--- src/rtl/if_stage_pkg.sv ---
// rtl/if_stage_pkg.sv - shared state encoding, vectors and IF_ID layout for the fetch stage
package if_stage_pkg;

  typedef enum logic [1:0] {
    FETCH = 2'd0,
    FULL  = 2'd1,
    DRAIN = 2'd2
  } if_state_t;

  localparam logic [31:0] IF_RESET_VECTOR = 32'h8000_0000;
  localparam logic [31:0] IF_IRQ_VECTOR   = 32'h8000_0004;
  localparam logic [31:0] IF_EXC_VECTOR   = 32'h8000_0008;
  localparam logic [31:0] IF_NOP_WORD     = 32'h0000_0000;

  localparam int IF_ID_INSTR_LSB = 0;
  localparam int IF_ID_INSTR_MSB = 31;
  localparam int IF_ID_PC4_LSB   = 32;
  localparam int IF_ID_PC4_MSB   = 63;

  // Builds the IF_ID word from its return-address and instruction fields.
  function automatic logic [63:0] pack_if_id(input logic [31:0] pc4, input logic [31:0] instr);
    logic [63:0] r;
    r = '0;
    r[IF_ID_PC4_MSB:IF_ID_PC4_LSB]     = pc4;
    r[IF_ID_INSTR_MSB:IF_ID_INSTR_LSB] = instr;
    return r;
  endfunction

endpackage

--- src/rtl/if_redirect_mux.sv ---
// rtl/if_redirect_mux.sv - priority select of redirect request and target address
module if_redirect_mux
  import if_stage_pkg::*;
#(
  parameter logic [31:0] IRQ_VECTOR = IF_IRQ_VECTOR,
  parameter logic [31:0] EXC_VECTOR = IF_EXC_VECTOR
) (
  input  logic        interrupt,
  input  logic        exception,
  input  logic        jr,
  input  logic        j,
  input  logic        z,
  input  logic        write_en,
  input  logic [31:0] jr_target,
  input  logic [31:0] jump_target,
  input  logic [31:0] branch_target,
  output logic        redirect,
  output logic [31:0] target
);

  // Traps always win; control-flow redirects only count when decode is not stalled.
  always_comb begin
    redirect = 1'b1;
    target   = IRQ_VECTOR;
    if (interrupt) begin
      target = IRQ_VECTOR;
    end else if (exception) begin
      target = EXC_VECTOR;
    end else if (write_en && jr) begin
      target = jr_target;
    end else if (write_en && j) begin
      target = jump_target;
    end else if (write_en && z) begin
      target = branch_target;
    end else begin
      redirect = 1'b0;
      target   = '0;
    end
  end

endmodule

--- src/rtl/if_stage.sv ---
// rtl/if_stage.sv - instruction fetch stage with wait-state tolerant fetch; IF_PERF_COUNT_EN adds counters
module if_stage
  import if_stage_pkg::*;
#(
  parameter logic [31:0] RESET_VECTOR = IF_RESET_VECTOR,
  parameter logic [31:0] IRQ_VECTOR   = IF_IRQ_VECTOR,
  parameter logic [31:0] EXC_VECTOR   = IF_EXC_VECTOR,
  parameter logic [31:0] NOP_WORD     = IF_NOP_WORD
) (
  input  logic        clk,
  input  logic        reset,
  input  logic        PC_IF_ID_Write,
  input  logic        Z,
  input  logic        J,
  input  logic        JR,
  input  logic        interrupt,
  input  logic        exception,
  input  logic [31:0] branch_target,
  input  logic [31:0] jump_target,
  input  logic [31:0] jr_target,
  output logic        imem_req,
  output logic [31:0] imem_addr,
  input  logic        imem_ready,
  input  logic [31:0] imem_rdata,
  output logic [63:0] IF_ID,
  output logic [31:0] PC
`ifdef IF_PERF_COUNT_EN
  ,
  output logic [31:0] fetch_count,
  output logic [31:0] flush_count
`endif
);

  if_state_t   state, state_next;
  logic [31:0] pc_q, pc_next;
  logic [63:0] if_id_q, if_id_next;
  logic [31:0] buf_word, buf_next;
  logic [31:0] drain_addr, drain_next;
  logic [31:0] pc4;
  logic [31:0] word;
  logic        word_avail;
  logic        stall;
  logic        redirect;
  logic [31:0] target;
  logic        deliver;

  if_redirect_mux #(
    .IRQ_VECTOR(IRQ_VECTOR),
    .EXC_VECTOR(EXC_VECTOR)
  ) u_redirect (
    .interrupt    (interrupt),
    .exception    (exception),
    .jr           (JR),
    .j            (J),
    .z            (Z),
    .write_en     (PC_IF_ID_Write),
    .jr_target    (jr_target),
    .jump_target  (jump_target),
    .branch_target(branch_target),
    .redirect     (redirect),
    .target       (target)
  );

  assign stall      = ~PC_IF_ID_Write;
  assign pc4        = pc_q + 32'd4;
  assign word_avail = (state == FULL) || ((state == FETCH) && imem_ready);
  assign word       = (state == FULL) ? buf_word : imem_rdata;
  assign deliver    = ~redirect && ~stall && word_avail;

  // State register.
  always_ff @(posedge clk) begin
    if (reset) state <= FETCH;
    else       state <= state_next;
  end

  // Next-state: a stale outstanding request must complete (DRAIN) before a new address is issued.
  always_comb begin
    state_next = state;
    if (redirect) begin
      if ((state == FETCH || state == DRAIN) && !imem_ready) state_next = DRAIN;
      else                                                   state_next = FETCH;
    end else if (stall) begin
      case (state)
        FETCH:   if (imem_ready) state_next = FULL;
        DRAIN:   if (imem_ready) state_next = FETCH;
        FULL:    state_next = FULL;
        default: state_next = FETCH;
      endcase
    end else begin
      case (state)
        DRAIN:   state_next = imem_ready ? FETCH : DRAIN;
        default: state_next = FETCH;
      endcase
    end
  end

  // Outputs: only FULL stops requesting; DRAIN keeps presenting the abandoned address.
  always_comb begin
    imem_req  = (state != FULL);
    imem_addr = (state == DRAIN) ? drain_addr : pc_q;
  end

  // Datapath next values for PC, IF_ID, hold buffer and drain address.
  always_comb begin
    pc_next    = pc_q;
    if_id_next = if_id_q;
    buf_next   = buf_word;
    drain_next = drain_addr;
    if (redirect) begin
      pc_next    = target;
      if_id_next = pack_if_id(target + 32'd4, NOP_WORD);
      if ((state == FETCH) && !imem_ready) drain_next = pc_q;
    end else if (stall) begin
      if ((state == FETCH) && imem_ready) buf_next = imem_rdata;
    end else if (word_avail) begin
      pc_next    = pc4;
      if_id_next = pack_if_id(pc4, word);
    end else begin
      if_id_next = pack_if_id(pc4, NOP_WORD);
    end
  end

  // Datapath registers.
  always_ff @(posedge clk) begin
    if (reset) begin
      pc_q       <= RESET_VECTOR;
      if_id_q    <= pack_if_id(RESET_VECTOR + 32'd4, NOP_WORD);
      buf_word   <= '0;
      drain_addr <= '0;
    end else begin
      pc_q       <= pc_next;
      if_id_q    <= if_id_next;
      buf_word   <= buf_next;
      drain_addr <= drain_next;
    end
  end

  assign PC    = pc_q;
  assign IF_ID = if_id_q;

`ifdef IF_PERF_COUNT_EN
  // Saturating counters of delivered instructions and taken redirects.
  always_ff @(posedge clk) begin
    if (reset) begin
      fetch_count <= '0;
      flush_count <= '0;
    end else begin
      if (deliver && (fetch_count != 32'hFFFF_FFFF)) fetch_count <= fetch_count + 32'd1;
      if (redirect && (flush_count != 32'hFFFF_FFFF)) flush_count <= flush_count + 32'd1;
    end
  end
`else
  logic unused_deliver;
  assign unused_deliver = deliver;
`endif

endmodule

--- config.mk ---
export PLATFORM = ihp-sg13g2
export DESIGN_NAME = if_stage
export DESIGN_NICKNAME = d
export VERILOG_FILES = /design/src/rtl/if_stage_pkg.sv /design/src/rtl/if_redirect_mux.sv /design/src/rtl/if_stage.sv
export SDC_FILE = /design/constraint.sdc
export NUM_CORES = 1
export LEC_CHECK = 0
export ABC_AREA = 1
export BUFFER_PORTS_ARGS = -buffer_cell sg13g2_buf_2
export CAP_MARGIN = 20
export CORE_UTILIZATION = 60
export CTS_BUF_LIST = sg13g2_buf_4
export DETAILED_ROUTE_END_ITERATION = 16
export HOLD_SLACK_MARGIN = 0.1
export MAX_ROUTING_LAYER = Metal4
export PLACE_DENSITY_LB_ADDON = 0.12
export SYNTH_ARGS = -nofsm -noshare
export SYNTH_HDL_FRONTEND = slang
export SYNTH_HIERARCHICAL = 1
export SYNTH_SLANG_ARGS = --single-unit
--- constraint.sdc ---
create_clock -name clk -period 6.5 [get_ports clk]
set_clock_uncertainty 0.05 [all_clocks]
set_input_delay 0.65 -clock clk [delete_from_list [all_inputs] [get_ports clk]]
set_output_delay 0.65 -clock clk [all_outputs]
set_load 0.02 [all_outputs]
; After elaboration in Yosys (flattened, before gate mapping)
; Cells that the tools add are included.
[classes]
muxes = 26
shift = 0
n_bitwise = 2
div_mod_pow = 0
multipliers = 0
order_cmp = 0
n_addsub = 2
reduce_logical = 17
n_eq_ne = 5
[op_table]
columns = op, n
row1 = $mux 32, 11
row2 = $mux 64, 2
row3 = $add 32x3->32 const B, 2
row4 = $mux 2, 7
row5 = $ne 4x4->1 const B, 2
row6 = $logic_and 1x1->1, 6
row7 = $pmux 2 s3, 1
row8 = $reduce_and 2->1, 3
row9 = $mux 1, 5
row10 = $reduce_bool 2->1, 2
row11 = $reduce_and 3->1, 1
row12 = $eq 2x1->1 const B, 1
row13 = $eq 2x2->1 const B, 1
row14 = $logic_not 2->1, 1
row15 = $logic_or 1x1->1, 2
row16 = $ne 2x1->1 const B, 1
row17 = $not 1->1, 2
row18 = $reduce_or 2->1, 1
row19 = $logic_not 1->1, 1
[totals]
mem_bits_ro = 0
n_memories = 0
latch_bits = 0
regBits = 162
word_cells = 58
input_bits = 137
mem_bits_rw = 0

; Logic depth before layout (Yosys ltp)
; Gate-level depths: netlist of the first run.
[logic_depth]
word_depth = 8
mapped_depth = 24
ltp_nobuf = 23

; Modules after synthesis
; Netlist of the first run, hierarchy kept.
[modules_own_cells]
columns = module, instances, cells_each, area_each_um2
row1 = if_stage, 1, 1074, 15544.6
row2 = if_redirect_mux, 1, 162, 1405.1

; Least setup slack after synthesis of the first run
; Ideal clock, no wire load.
[synth_timing]
path_type = input-to-reg
from = input interrupt
to = register if_id_q[61] (netlist: IF_ID[61])
t_arrival_ns = 3.029
setup_ns = 0.121
setup_slack_ns = 3.300
required_ns = 6.329
cell_stages = 21
cell_sequence = nor2_2 buf_1 nand2_1 a22oi_1 nand3_1 nor3_2 nand3_1 nor3_2 nand4_1 nor3_2 nand4_1 nor3_2 nand4_1 nor3_2 nand3_1 inv_1 nor2_1 nand2_2 nand2_2 nor2b_2 nor2_2
[synth_between]
elab_chain_len = 3
word_cells_on_any_way = 5
[synth_lines]
columns = element, line_no
row1 = start: declaration, if_stage.sv:16  ; input logic interrupt,
row2 = $mux 32, if_redirect_mux.sv:25  ; if (interrupt) begin
row3 = via target[4], if_stage.sv:44  ; logic [31:0] target;
row4 = $add 32x3->32, if_stage.sv:111  ; if_id_next = pack_if_id(target + 32'd4, NOP_WORD);
row5 = $mux 64, if_stage.sv:109  ; if (redirect) begin
row6 = end signal: assignment, if_stage.sv:127  ; if_id_q <= pack_if_id(RESET_VECTOR + 32'd4, NOP_WORD);
row7 = end signal: assignment, if_stage.sv:132  ; if_id_q <= if_id_next;
row8 = end: declaration, if_stage.sv:36  ; logic [63:0] if_id_q, if_id_next;
; The timed path passes the listed nets, and every way through them passes these cells.
; A chain may end at the register's enable or synchronous reset.

; Worst setup path in the final report of the first run
[layout_timing]
from = input PC_IF_ID_Write
to = register if_id_q[61] (netlist: IF_ID[61])
[layout_between]
elab_chain_len = 8
word_cells_on_any_way = 16
[layout_lines]
columns = element, line_no
row1 = start: declaration, if_stage.sv:12  ; input logic PC_IF_ID_Write,
row2 = $logic_and 1x1->1, if_redirect_mux.sv:33  ; end else if (write_en && z) begin
row3 = $mux 32, if_redirect_mux.sv:33
row4 = $mux 32, if_redirect_mux.sv:31  ; end else if (write_en && j) begin
row5 = $mux 32 *, if_redirect_mux.sv:29  ; end else if (write_en && jr) begin
row6 = $mux 32 *, if_redirect_mux.sv:27  ; end else if (exception) begin
row7 = $mux 32 *, if_redirect_mux.sv:25
row8 = via target[3], if_stage.sv:44
row9 = $add 32x3->32 *, if_stage.sv:111
row10 = $mux 64 *, if_stage.sv:109
; Mark *: on every way through the listed nets, which the timed path passes. The rest lies on a longest branch.

==> flow_results.xml, run 1 <==
<?xml version="1.0" encoding="UTF-8"?>
<metrics>
  <group name="run_status">
    <metric name="run_status" unit="">complete, but fails checks</metric>
    <metric name="violated_checks" unit="">max-fanout violations</metric>
  </group>
  <group name="critical_path">
    <metric name="crit_type" unit="">in -&gt; reg</metric>
    <metric name="critical_path.cell_chain" unit="">buf_2, buf_1, nand2_2, inv_1, nand2_1, nand2_1, nand2_1, a21oi_1, nand3_1, nor3_2, nand3_1, nor3_2, nand4_1, nor3_2, nand4_1, nor3_2, nand4_1, nor3_2, nand4_1, nand2_1, nand2_2, nand2_2, nor2b_2, nor2_2</metric>
    <metric name="reg2reg_depth" unit="">16</metric>
    <metric name="timing.critical_path.from" unit="">PC_IF_ID_Write</metric>
    <metric name="path_common_cell" unit="">sg13g2_nor3_2</metric>
    <metric name="cp_data_arrival_time" unit="ps">3920</metric>
    <metric name="cp-start-kind" unit="">input port</metric>
    <metric name="setup.worst_path.end_class" unit="">flip-flop</metric>
    <metric name="timing.critical_path.required" unit="ps">6720</metric>
    <metric name="critical_path.max_stage_delay" unit="ps">270</metric>
    <metric name="worstReg2RegStart" unit="">PC[2]$_SDFFE_PP0P_</metric>
    <metric name="r2r_end" unit="">IF_ID[62]$_SDFFE_PP0P_</metric>
    <metric name="worst-path-stages" unit="">24</metric>
    <metric name="critical_path.endpoint" unit="">IF_ID[61]$_SDFFE_PP0P_</metric>
    <metric name="crit_family" unit="">simple AND/OR/NAND/NOR gates</metric>
    <metric name="critPathMaxFanout" unit="">8</metric>
    <metric name="reg2reg_slack" unit="ps">3440</metric>
    <metric name="critical_path_buf_inv_count" unit="">3</metric>
    <metric name="critical-path-slowest-cell" unit="">sg13g2_nand4_1</metric>
  </group>
  <group name="global_routing">
    <metric name="globalRoute.totalOverflow" unit="">0</metric>
    <metric name="metal4_usage" unit="%">0.303</metric>
    <metric name="grt_start_max_net_pins" unit="">17</metric>
    <metric name="grt-busiest-layer" unit="">Metal2</metric>
    <metric name="grt_use_metal2" unit="%">29.7</metric>
    <metric name="first_global_vias" unit="">9812</metric>
    <metric name="grt_first_pass_wirelength" unit="mm">62.3</metric>
    <metric name="initial_antenna_violation_count" unit="">0</metric>
    <metric name="grt_util_all_layers" unit="%">17.8</metric>
    <metric name="gr-usage-metal3" unit="%">22.2</metric>
  </group>
  <group name="floorplanning">
    <metric name="site_row_count" unit="">44</metric>
    <metric name="tap_cell_instance_count" unit="">0</metric>
    <metric name="fp.coreArea" unit="um2">27900</metric>
    <metric name="fp.dieH" unit="um">203</metric>
    <metric name="ioPinCount" unit="">266</metric>
    <metric name="die_area" unit="um2">41200</metric>
    <metric name="initial_core_utilization" unit="%">60.8</metric>
    <metric name="die-width" unit="um">203</metric>
  </group>
  <group name="cells_and_area">
    <metric name="areaGrowthSynthToFinish" unit="%">25.8</metric>
    <metric name="multi_input_comb_area" unit="um2">7450</metric>
    <metric name="most-common-layout-cells" unit="">sg13g2_buf_2, sg13g2_nand2_1, sg13g2_a21oi_1, sg13g2_dfrbpq_1, sg13g2_tiehi</metric>
    <metric name="n_fill_cell" unit="">1288</metric>
    <metric name="final-seq-area" unit="um2">7940</metric>
    <metric name="n_antenna_cell" unit="">0</metric>
    <metric name="num-nets-final" unit="">1870</metric>
    <metric name="drive_gt1_share" unit="%">19.7</metric>
    <metric name="layout.cells.most_common" unit="">sg13g2_buf_2</metric>
  </group>
  <group name="power">
    <metric name="pwr_density_cell" unit="nW/um2">101</metric>
    <metric name="maximum_vdd_drop" unit="mV">1.96</metric>
    <metric name="p_sw_share" unit="%">18.9</metric>
    <metric name="intPower" unit="mW">1.74</metric>
    <metric name="power.sequential.fraction" unit="%">65.4</metric>
    <metric name="power.net_switching" unit="mW">0.406</metric>
    <metric name="clock_power_share" unit="%">24.4</metric>
    <metric name="fin_total_pwr" unit="mW">2.15</metric>
    <metric name="combPwrFrac" unit="%">10.1</metric>
    <metric name="p_leak" unit="nW">516</metric>
  </group>
  <group name="sta">
    <metric name="final-max-slew-violation-count" unit="">0</metric>
    <metric name="max_clock_freq" unit="GHz">0.271</metric>
    <metric name="shortest_clock_period_the_worst_path_allows_after_layout" unit="ps">3690</metric>
    <metric name="rsz0062_at_grt" unit="">no</metric>
    <metric name="worst_slew_pin_slew" unit="ps">343</metric>
    <metric name="setup_tns" unit="ps">0</metric>
    <metric name="final-setup-viol-count" unit="">0</metric>
    <metric name="post-route-period-util" unit="%">56.8</metric>
    <metric name="relative_slew_slack" unit="%">86.3</metric>
    <metric name="report.final.hold_viol_count" unit="">0</metric>
    <metric name="fanout_violations" unit="">1</metric>
  </group>
  <group name="cts">
    <metric name="htree_levels" unit="">5</metric>
    <metric name="cts_tree" unit="">built</metric>
    <metric name="cts_setup_buffers" unit="">0</metric>
    <metric name="cts_resized" unit="">0</metric>
    <metric name="clock_sinks" unit="">162</metric>
    <metric name="clk_root_buffer_cell" unit="">sg13g2_buf_4</metric>
    <metric name="tritoncts.num_buffers" unit="">49</metric>
    <metric name="cts.hold.buffers_added" unit="">0</metric>
    <metric name="clk_pin_slew" unit="ps">40</metric>
    <metric name="clk_path_buf_depth" unit="">3</metric>
    <metric name="worstSkewPairLatency" unit="ps">400</metric>
  </group>
  <group name="routing">
    <metric name="drt.antenna.violating_nets" unit="">0</metric>
    <metric name="avgRoutedWirePerCell" unit="um">23.6</metric>
    <metric name="detail_route.first_pass.iterations" unit="">4</metric>
    <metric name="routed_via_density" unit="">5.69</metric>
    <metric name="drcViolationCount" unit="">0</metric>
    <metric name="drt-total-wl" unit="mm">40.8</metric>
    <metric name="drt_iter0_drc" unit="">528</metric>
    <metric name="vias" unit="">9858</metric>
  </group>
  <group name="synthesis">
    <metric name="syn_avg_cell_area" unit="um2">13.7</metric>
    <metric name="ys_types" unit="">29</metric>
    <metric name="ys_ff_latch" unit="">162</metric>
    <metric name="post-synth-top-area-fraction" unit="%">46.8</metric>
    <metric name="synthesized_cell_area" unit="um2">17000</metric>
    <metric name="netlist_instances" unit="">1236</metric>
    <metric name="ys_seq_area_share" unit="%">46.8</metric>
    <metric name="netlist.top_cell.by_area" unit="">sg13g2_dfrbpq_1</metric>
    <metric name="yosys-top-cells-area" unit="">sg13g2_dfrbpq_1, sg13g2_a21oi_1, sg13g2_nand2_1</metric>
    <metric name="yosys_warnings" unit="">4</metric>
  </group>
  <group name="placement">
    <metric name="port_buffers" unit="">265</metric>
    <metric name="gp_congestion" unit="">0.792</metric>
    <metric name="dp.final_hpwl" unit="mm">33.3</metric>
  </group>
  <group name="min_path">
    <metric name="worst_hold_path_type" unit="">reg -&gt; reg</metric>
  </group>
  <group name="flow_run">
    <metric name="cap_viol_max_count" unit="">0</metric>
  </group>
</metrics>
-- state kept, by name, indices dropped and copies added, names as in the netlist --
| signal | count |
|---|---|
| buf_word | 32 |
| PC | 32 |
| drain_addr | 32 |
| IF_ID | 64 |
| state | 2 |
-- per-layer routing --
| metal | vias to the layer above | wire [um] |
|---|---|---|
| Metal2 | 4401 | 19300 |
| Metal5 | - | 0 |
| Metal4 | 0 | 1610 |
| Metal3 | 326 | 19900 |
| Metal1 | 5131 | - |
-- stage by stage --
| stage | area (um2) | utilization (%) | cells | setup WS, ps | hold WS [ps] |
|---|---|---|---|---|---|
| after global placement | 20600 | 74.0 | 1682 | 2700 | 231 |
| after floorplan | 18100 | - | 1397 | 3300 | 221 |
| after CTS | 21300 | 76.5 | 1733 | 2930 | 249 |
| final | 21300 | 76.5 | 1733 | 2810 | 247 |
| after detailed placement | 20600 | 74.0 | 1682 | 2520 | 238 |
| after global routing | 21300 | 76.5 | 1733 | 2470 | 265 |
-- power groups by stage --
stage	clock (mW)	sequential, mW	combinational [mW]
after CTS	0.526	1.41	0.214
after global routing	0.570	1.41	0.241
final	0.525	1.41	0.218
after global placement	0	1.42	0.208
after detailed placement	0	1.42	0.213
after floorplan	0	1.43	0.120
-- cells in the mapped netlist --
cell type	number
sg13g2_nand3_1	23
sg13g2_nor3_1	25
sg13g2_nand2b_1	12
sg13g2_nor3_2	10
sg13g2_buf_8	3
sg13g2_nand2_1	187
sg13g2_xor2_1	1
sg13g2_nor2b_2	2
sg13g2_inv_1	133
sg13g2_a21oi_1	168
sg13g2_tiehi	1
sg13g2_inv_2	2
sg13g2_buf_4	1
sg13g2_buf_2	5
sg13g2_o21ai_1	130
sg13g2_dfrbpq_1	162
sg13g2_nor4_1	2
sg13g2_and2_1	1
sg13g2_buf_1	92
sg13g2_nor2_1	143
sg13g2_inv_4	2
sg13g2_nor2_2	4
sg13g2_xnor2_1	1
sg13g2_nand4_1	13
sg13g2_nand2_2	7
sg13g2_a221oi_1	41
sg13g2_nor2b_1	5
sg13g2_and3_1	2
sg13g2_a22oi_1	58
-- worst min-delay path by stage --
stage	start	end	slack (ps)	depth (start not counted)
CTS	drain_addr[10]$_SDFFE_PP0P_	drain_addr[10]$_SDFFE_PP0P_	250	2
global placement	drain_addr[8]$_SDFFE_PP0P_	drain_addr[8]$_SDFFE_PP0P_	230	2
finish	drain_addr[10]$_SDFFE_PP0P_	drain_addr[10]$_SDFFE_PP0P_	250	2
global route	drain_addr[26]$_SDFFE_PP0P_	drain_addr[26]$_SDFFE_PP0P_	260	2
floorplan	drain_addr[0]$_SDFFE_PP0P_	drain_addr[0]$_SDFFE_PP0P_	220	2
detailed placement	drain_addr[10]$_SDFFE_PP0P_	drain_addr[10]$_SDFFE_PP0P_	240	2
-- tightest hold or removal path: cells and delay by family (launching register included) --
kind,cells,cell delay (ps)
flip-flops,1,170
buffers and inverters,1,40
AO/OA/AOI/OAI,1,50
-- final cells by class --
cell class,count,area share (%)
inverters,137,3.56
repair buffers,386,15.4
clock buffers,49,3.34
clock inverters,2,0.0510
tie cells,162,5.51
flip-flops and latches,162,37.2
multi-input cells,835,34.9
-- cell families (layout without fill, tap and decap cells) --
kind of cell,Yosys count,count (layout),share of synthesized area [%]
AOI/OAI and AO/OA,397,397,23.2
xor gates and xnor gates,2,2,0.171
buffers and inverters,238,574,9.20
DFF,162,162,46.8
other,1,162,0.0428
and+or+nand+nor,436,436,20.6
No activity file was read; power rests on OpenSTA's default activity.
==> inputs of run 2 (changes only) <==
--- a/config.mk
+++ b/config.mk
@@ -8,7 +8,7 @@
 export ABC_AREA = 1
 export BUFFER_PORTS_ARGS = -buffer_cell sg13g2_buf_2
 export CAP_MARGIN = 20
-export CORE_UTILIZATION = 60
+export CORE_UTILIZATION = 50
 export CTS_BUF_LIST = sg13g2_buf_4
 export DETAILED_ROUTE_END_ITERATION = 16
 export HOLD_SLACK_MARGIN = 0.1
==> constraint.sdc (replaced) <==
create_clock -name clk -period 3 [get_ports clk]
set_clock_uncertainty 0.05 [all_clocks]
set_input_delay 0.3 -clock clk [delete_from_list [all_inputs] [get_ports clk]]
set_output_delay 0.3 -clock clk [all_outputs]
set_load 0.02 [all_outputs]
==> run 2 against run 1 <==
Against the previous run:
- the run still ends with max-fanout violations unresolved
- final cell count rose by 2.9%
- non-clock buffer count increased by 51
- worst hold slack got worse by 120 ps
==> flow_results.xml, run 2 (same netlist as run 1, synthesis figures left out) <==
<?xml version="1.0" encoding="UTF-8"?>
<metrics>
  <group name="cells_and_area">
    <metric name="n_fill_cell" unit="">1797</metric>
    <metric name="num-nets-final" unit="">1921</metric>
    <metric name="largest_register_ffs" unit="">64</metric>
    <metric name="areaGrowthSynthToFinish" unit="%">29.2</metric>
    <metric name="n_antenna_cell" unit="">0</metric>
    <metric name="most-common-layout-cells" unit="">sg13g2_buf_2, sg13g2_nand2_1, sg13g2_a21oi_1, sg13g2_dfrbpq_1, sg13g2_tiehi</metric>
    <metric name="fin_area" unit="um2">21900</metric>
    <metric name="layout.cells.most_common" unit="">sg13g2_buf_2</metric>
    <metric name="drive_gt1_share" unit="%">19.2</metric>
    <metric name="post-route-util" unit="%">65.6</metric>
  </group>
  <group name="power">
    <metric name="clock_power_share" unit="%">24.1</metric>
    <metric name="pwr_density_cell" unit="nW/um2">213</metric>
    <metric name="intPower" unit="mW">3.80</metric>
    <metric name="combPwrFrac" unit="%">10.5</metric>
    <metric name="p_leak" unit="nW">812</metric>
    <metric name="power.sequential.fraction" unit="%">65.3</metric>
    <metric name="fin_total_pwr" unit="mW">4.67</metric>
    <metric name="p_sw_share" unit="%">18.6</metric>
    <metric name="power.net_switching" unit="mW">0.868</metric>
    <metric name="maximum_vdd_drop" unit="mV">3.61</metric>
  </group>
  <group name="floorplanning">
    <metric name="fp.coreArea" unit="um2">33400</metric>
    <metric name="tap_cell_instance_count" unit="">0</metric>
    <metric name="die-width" unit="um">219</metric>
    <metric name="ioPinCount" unit="">266</metric>
    <metric name="die_area" unit="um2">48000</metric>
    <metric name="initial_core_utilization" unit="%">50.8</metric>
    <metric name="site_row_count" unit="">48</metric>
    <metric name="fp.dieH" unit="um">219</metric>
  </group>
  <group name="placement">
    <metric name="port_buffers" unit="">265</metric>
    <metric name="gp_congestion" unit="">0.762</metric>
    <metric name="dp.final_hpwl" unit="mm">34.0</metric>
    <metric name="detailed_place.area" unit="um2">20800</metric>
  </group>
  <group name="critical_path">
    <metric name="crit_type" unit="">reg -&gt; reg</metric>
    <metric name="timing.critical_path.required" unit="ps">3220</metric>
    <metric name="critPathMaxFanout" unit="">6</metric>
    <metric name="critical_path_buf_inv_count" unit="">1</metric>
    <metric name="reg2reg_depth" unit="">17</metric>
    <metric name="cp-start-kind" unit="">flip-flop</metric>
    <metric name="worst-path-stages" unit="">17</metric>
    <metric name="critical-path-slowest-cell" unit="">sg13g2_dfrbpq_1</metric>
    <metric name="path_common_cell" unit="">sg13g2_nor3_2</metric>
    <metric name="setup.worst_path.end_class" unit="">flip-flop</metric>
    <metric name="critical_path.max_stage_delay" unit="ps">240</metric>
    <metric name="cp_data_arrival_time" unit="ps">2970</metric>
    <metric name="crit_family" unit="">simple AND/OR/NAND/NOR gates</metric>
    <metric name="critical_path.cell_chain" unit="">nand2_1, nor3_2, nand4_1, nor3_2, nand4_1, nor3_2, nand4_1, nor3_2, nand4_1, buf_2, nor3_2, nand2_2, nor2b_1, nor2_1, nor3_1, nor2_2, nor2b_2</metric>
  </group>
  <group name="global_routing">
    <metric name="first_global_vias" unit="">10200</metric>
    <metric name="initial_antenna_violation_count" unit="">0</metric>
    <metric name="grt_start_max_net_pins" unit="">17</metric>
    <metric name="globalRoute.totalOverflow" unit="">0</metric>
    <metric name="grt_util_all_layers" unit="%">15.7</metric>
    <metric name="grt_first_pass_wirelength" unit="mm">64.1</metric>
  </group>
  <group name="min_path">
    <metric name="holdPathStages" unit="">3</metric>
    <metric name="worst_hold_path_type" unit="">in -&gt; reg</metric>
  </group>
  <group name="sta">
    <metric name="setup_tns" unit="ps">0</metric>
    <metric name="relative_slew_slack" unit="%">86.1</metric>
    <metric name="final-setup-viol-count" unit="">0</metric>
    <metric name="rsz0062_at_grt" unit="">no</metric>
    <metric name="post-route-period-util" unit="%">91.6</metric>
    <metric name="report.final.hold_viol_count" unit="">0</metric>
    <metric name="max_clock_freq" unit="GHz">0.364</metric>
    <metric name="fanout_violations" unit="">1</metric>
    <metric name="smallest_hold_slack" unit="ps">125</metric>
    <metric name="shortest_clock_period_the_worst_path_allows_after_layout" unit="ps">2750</metric>
    <metric name="final-max-slew-violation-count" unit="">0</metric>
    <metric name="worst_slew_pin_slew" unit="ps">348</metric>
  </group>
  <group name="routing">
    <metric name="vias" unit="">9962</metric>
    <metric name="drcViolationCount" unit="">0</metric>
    <metric name="drt-total-wl" unit="mm">41.9</metric>
    <metric name="avgRoutedWirePerCell" unit="um">23.5</metric>
    <metric name="drt_iter0_drc" unit="">473</metric>
    <metric name="detail_route.first_pass.iterations" unit="">5</metric>
    <metric name="drt.antenna.violating_nets" unit="">0</metric>
    <metric name="routed_via_density" unit="">5.58</metric>
  </group>
  <group name="cts">
    <metric name="cts_tree" unit="">built</metric>
    <metric name="clk_root_buffer_cell" unit="">sg13g2_buf_4</metric>
    <metric name="htree_levels" unit="">5</metric>
    <metric name="tritoncts.num_buffers" unit="">49</metric>
    <metric name="clk_path_buf_depth" unit="">3</metric>
    <metric name="clock_sinks" unit="">162</metric>
    <metric name="cts_resized" unit="">0</metric>
    <metric name="worstSkewPairLatency" unit="ps">400</metric>
    <metric name="clk_pin_slew" unit="ps">40</metric>
  </group>
  <group name="run_status">
    <metric name="violated_checks" unit="">max-fanout violations</metric>
    <metric name="run_status" unit="">complete, but fails checks</metric>
  </group>
  <group name="flow_run">
    <metric name="cap_viol_max_count" unit="">0</metric>
  </group>
</metrics>
## run 2: cell types whose count changed in the layout (fill, tap and decap cells not counted)
cell | previous run | this run
sg13g2_buf_1 | 121 | 149
sg13g2_buf_2 | 265 | 266
sg13g2_dlygate4sd3_1 | 0 | 22
## run 2: per-layer routing
layer	part of all wire, %	up-vias	wire length [um]	global-route usage, %
Metal2	48	4481	20000	25.6
Metal1	-	5233	-	-
Metal3	50	248	20800	20.2
Metal5	0	-	0	-
Metal4	2.8	0	1160	0.110
## run 2: power by group through the flow
stage          sequential [mW]  combinational [mW]  clock (mW)
4_1_cts                   3.05               0.475        1.15
6_report                  3.05               0.492        1.13
3_3_place_gp              3.08               0.461           0
5_1_grt                   3.05               0.547        1.24
2_1_floorplan             3.09               0.260           0
3_5_place_dp              3.08               0.467           0
## run 2: stage by stage
stage,setup slack [ps],std cells
2_1_floorplan,150,1397
3_3_place_gp,159,1706
3_5_place_dp,48.9,1706
4_1_cts,105,1763
5_1_grt,17.6,1784
6_report,251,1784
## run 2: path summary, 6_finish.rpt
| check | start | endpoint | slack, ps |
|---|---|---|---|
| max | PC[3]$_SDFFE_PP0P_ | IF_ID[62]$_SDFFE_PP0P_ | 250 |
| min | imem_rdata[2] | buf_word[2]$_SDFFE_PP0P_ | 120 |
| max reg2reg | PC[3]$_SDFFE_PP0P_ | IF_ID[62]$_SDFFE_PP0P_ | 250 |
| min reg2reg | drain_addr[3]$_SDFFE_PP0P_ | drain_addr[3]$_SDFFE_PP0P_ | 240 |
## run 2: what timing repair did
item / CTS / global route
setup buffers: 0 / 5
setup endpoints to repair: 0 / 12
hold endpoints to repair: 6 / 16
hold buffers: 6 / 16
## run 2: tightest hold or removal path: stages
cell             delay (ps)
sg13g2_buf_2             60
sg13g2_nor2_1            80
sg13g2_a221oi_1          90
## run 2: final cells by class
type                       instances  area [um2]  share of cell area [%]
timing repair buffer             437        3850                    17.6
clock inverter                     2        10.9                  0.0497
tie                              162        1180                    5.37
sequential                       162        7940                    36.2
clock buffer                      49         711                    3.25
inverter                         137         760                    3.47
multi-input combinational        835        7450                    34.0
==> inputs of run 3 (changes only) <==
--- a/config.mk
+++ b/config.mk
@@ -8,7 +8,7 @@
 export ABC_AREA = 1
 export BUFFER_PORTS_ARGS = -buffer_cell sg13g2_buf_2
 export CAP_MARGIN = 20
-export CORE_UTILIZATION = 50
+export CORE_UTILIZATION = 40
 export CTS_BUF_LIST = sg13g2_buf_4
 export DETAILED_ROUTE_END_ITERATION = 16
 export HOLD_SLACK_MARGIN = 0.1
==> run 3 against run 2 <==
Against the previous run:
- clock-buffer cell count stayed put
- non-clock buffer count is 6 higher
- critical path type unchanged
- wire length is 3.3% higher
- first-iteration DRC count is 16% higher
- worst hold slack worse by 3.9 ps
- total power is 0.57% higher
- critical path depth is 1 higher
- via count is 2.1% lower
- the flow still finishes with violations (max-fanout violations)
==> flow_results.xml, run 3 (same netlist as run 1, synthesis figures left out) <==
<?xml version="1.0" encoding="UTF-8"?>
<metrics>
  <group name="routing">
    <metric name="detail_route.first_pass.iterations" unit="">4</metric>
    <metric name="vias" unit="">9755</metric>
    <metric name="topRoutingLayerUsed" unit="">Metal4</metric>
    <metric name="drt.antenna.violating_nets" unit="">0</metric>
    <metric name="wl_metal3" unit="mm">22.0</metric>
    <metric name="detail_route.wirelength.metal2" unit="mm">20.7</metric>
    <metric name="routed_via_density" unit="">5.45</metric>
    <metric name="wl_metal4" unit="um">713</metric>
    <metric name="drcViolationCount" unit="">0</metric>
    <metric name="drt_iter0_drc" unit="">548</metric>
    <metric name="avgRoutedWirePerCell" unit="um">24.2</metric>
    <metric name="drt-total-wl" unit="mm">43.3</metric>
  </group>
  <group name="critical_path">
    <metric name="critPathMaxFanout" unit="">6</metric>
    <metric name="crit_type" unit="">reg -&gt; reg</metric>
    <metric name="critical-path-slowest-cell" unit="">sg13g2_dfrbpq_1</metric>
    <metric name="setup.worst_path.end_class" unit="">flip-flop</metric>
    <metric name="critical_path.max_stage_delay" unit="ps">240</metric>
    <metric name="critical_path.cell_chain" unit="">inv_1, nor3_2, nand4_1, nor3_2, nand4_1, nor3_2, nand4_1, buf_4, nor3_2, nand4_1, buf_4, nor3_2, nand2_2, nor2b_1, nor2_1, nor3_1, nor2_2, nor2b_2</metric>
    <metric name="cp-start-kind" unit="">flip-flop</metric>
    <metric name="crit_family" unit="">simple AND/OR/NAND/NOR gates</metric>
    <metric name="path_common_cell" unit="">sg13g2_nor3_2</metric>
    <metric name="timing.critical_path.required" unit="ps">3240</metric>
    <metric name="cp_data_arrival_time" unit="ps">2940</metric>
    <metric name="critical_path_buf_inv_count" unit="">3</metric>
  </group>
  <group name="floorplanning">
    <metric name="fp.coreArea" unit="um2">41900</metric>
    <metric name="fp.dieH" unit="um">241</metric>
    <metric name="initial_core_utilization" unit="%">40.4</metric>
    <metric name="site_row_count" unit="">54</metric>
    <metric name="die-width" unit="um">241</metric>
    <metric name="die_area" unit="um2">58000</metric>
    <metric name="ioPinCount" unit="">266</metric>
    <metric name="tap_cell_instance_count" unit="">0</metric>
  </group>
  <group name="cts">
    <metric name="worstSkewPairLatency" unit="ps">400</metric>
    <metric name="htree_levels" unit="">5</metric>
    <metric name="clk_pin_slew" unit="ps">50</metric>
    <metric name="clk_path_buf_depth" unit="">3</metric>
    <metric name="cts_tree" unit="">built</metric>
    <metric name="tritoncts.num_buffers" unit="">49</metric>
    <metric name="clock_sinks" unit="">162</metric>
    <metric name="clk_root_buffer_cell" unit="">sg13g2_buf_4</metric>
  </group>
  <group name="sta">
    <metric name="final-setup-viol-count" unit="">0</metric>
    <metric name="relative_slew_slack" unit="%">85.4</metric>
    <metric name="worst_slew_pin_slew" unit="ps">366</metric>
    <metric name="setup_tns" unit="ps">0</metric>
    <metric name="rsz0062_at_grt" unit="">no</metric>
    <metric name="post-route-period-util" unit="%">90.1</metric>
    <metric name="max_clock_freq" unit="GHz">0.370</metric>
    <metric name="report.final.hold_viol_count" unit="">0</metric>
    <metric name="smallest_hold_slack" unit="ps">121</metric>
    <metric name="shortest_clock_period_the_worst_path_allows_after_layout" unit="ps">2700</metric>
    <metric name="final-max-slew-violation-count" unit="">0</metric>
    <metric name="fanout_violations" unit="">1</metric>
  </group>
  <group name="placement">
    <metric name="gp_congestion" unit="">0.769</metric>
    <metric name="detailed_place.area" unit="um2">20900</metric>
    <metric name="port_buffers" unit="">265</metric>
    <metric name="placed_cells_incl_taps" unit="">1715</metric>
    <metric name="dp.final_hpwl" unit="mm">35.4</metric>
  </group>
  <group name="global_routing">
    <metric name="grt_first_pass_wirelength" unit="mm">66.6</metric>
    <metric name="initial_antenna_violation_count" unit="">0</metric>
    <metric name="grt_start_max_net_pins" unit="">17</metric>
    <metric name="first_global_vias" unit="">10200</metric>
    <metric name="grt_util_all_layers" unit="%">13.6</metric>
    <metric name="globalRoute.totalOverflow" unit="">0</metric>
  </group>
  <group name="run_status">
    <metric name="run_status" unit="">complete, but fails checks</metric>
    <metric name="violated_checks" unit="">max-fanout violations</metric>
  </group>
  <group name="cells_and_area">
    <metric name="num-nets-final" unit="">1927</metric>
    <metric name="fin_cells" unit="">1790</metric>
    <metric name="fin_area" unit="um2">22000</metric>
    <metric name="drive_gt1_share" unit="%">19.3</metric>
    <metric name="layout.cells.most_common" unit="">sg13g2_buf_2</metric>
    <metric name="largest_register_ffs" unit="">64</metric>
    <metric name="multi_input_comb_area" unit="um2">7460</metric>
    <metric name="final-seq-area" unit="um2">7940</metric>
    <metric name="n_fill_cell" unit="">2503</metric>
    <metric name="most-common-layout-cells" unit="">sg13g2_buf_2, sg13g2_nand2_1, sg13g2_a21oi_1, sg13g2_dfrbpq_1, sg13g2_tiehi</metric>
    <metric name="n_antenna_cell" unit="">0</metric>
    <metric name="areaGrowthSynthToFinish" unit="%">29.6</metric>
  </group>
  <group name="power">
    <metric name="fin_total_pwr" unit="mW">4.69</metric>
    <metric name="maximum_vdd_drop" unit="mV">9.75</metric>
    <metric name="p_leak" unit="nW">1330</metric>
    <metric name="pwr_density_cell" unit="nW/um2">214</metric>
  </group>
  <group name="flow_run">
    <metric name="cap_viol_max_count" unit="">0</metric>
  </group>
  <group name="min_path">
    <metric name="worst_hold_path_type" unit="">in -&gt; reg</metric>
  </group>
</metrics>
==> run 3: repair_timing <==
item,4_1_cts,5_1_grt
hold buffers,11,10
hold endpoints to repair,12,10
setup buffers,0,3
gates resized for setup,0,1
endpoints found under the setup margin,0,12
==> run 3: through the flow <==
| stage | util, % | setup slack [ps] |
|---|---|---|
| finish | 52.4 | 297 |
| detailed placement | 49.7 | 39.6 |
| CTS | 51.9 | 164 |
| floorplan | - | 150 |
| global placement | 49.7 | 124 |
| global route | 52.4 | 17.1 |
==> run 3: final cells by class <==
cell class                 count  area share (%)
clock buffer                  49            3.24
clock inverter                 2          0.0496
inverter                     137            3.46
multi-input combinational    835            34.0
sequential                   162            36.1
tie                          162            5.35
timing repair buffer         443            17.8
==> run 3: final timing paths <==
kind,start,end,slack (ps),depth (start not counted)
max,PC[5]$_SDFFE_PP0P_,IF_ID[62]$_SDFFE_PP0P_,300,18
min,imem_rdata[2],buf_word[2]$_SDFFE_PP0P_,120,3
max reg2reg,PC[5]$_SDFFE_PP0P_,IF_ID[62]$_SDFFE_PP0P_,300,18
min reg2reg,drain_addr[1]$_SDFFE_PP0P_,drain_addr[1]$_SDFFE_PP0P_,240,2
==> run 3: layer usage <==
layer	vias up	track usage, %
Metal1	5238	-
Metal2	4354	21.7
Metal3	163	17.8
Metal4	0	0
Metal5	-	-
==> run 3: power breakdown <==
part | switching (mW) | total [mW] | internal (mW)
clock | 0.552 | 1.15 | 0.599
combinational | 0.310 | 0.498 | 0.188
sequential | 0.0317 | 3.04 | 3.01
==> run 3: tightest hold or removal path, cell delays in order <==
cell,delay (ps)
sg13g2_buf_2,60
sg13g2_nor2_1,80
sg13g2_a221oi_1,90
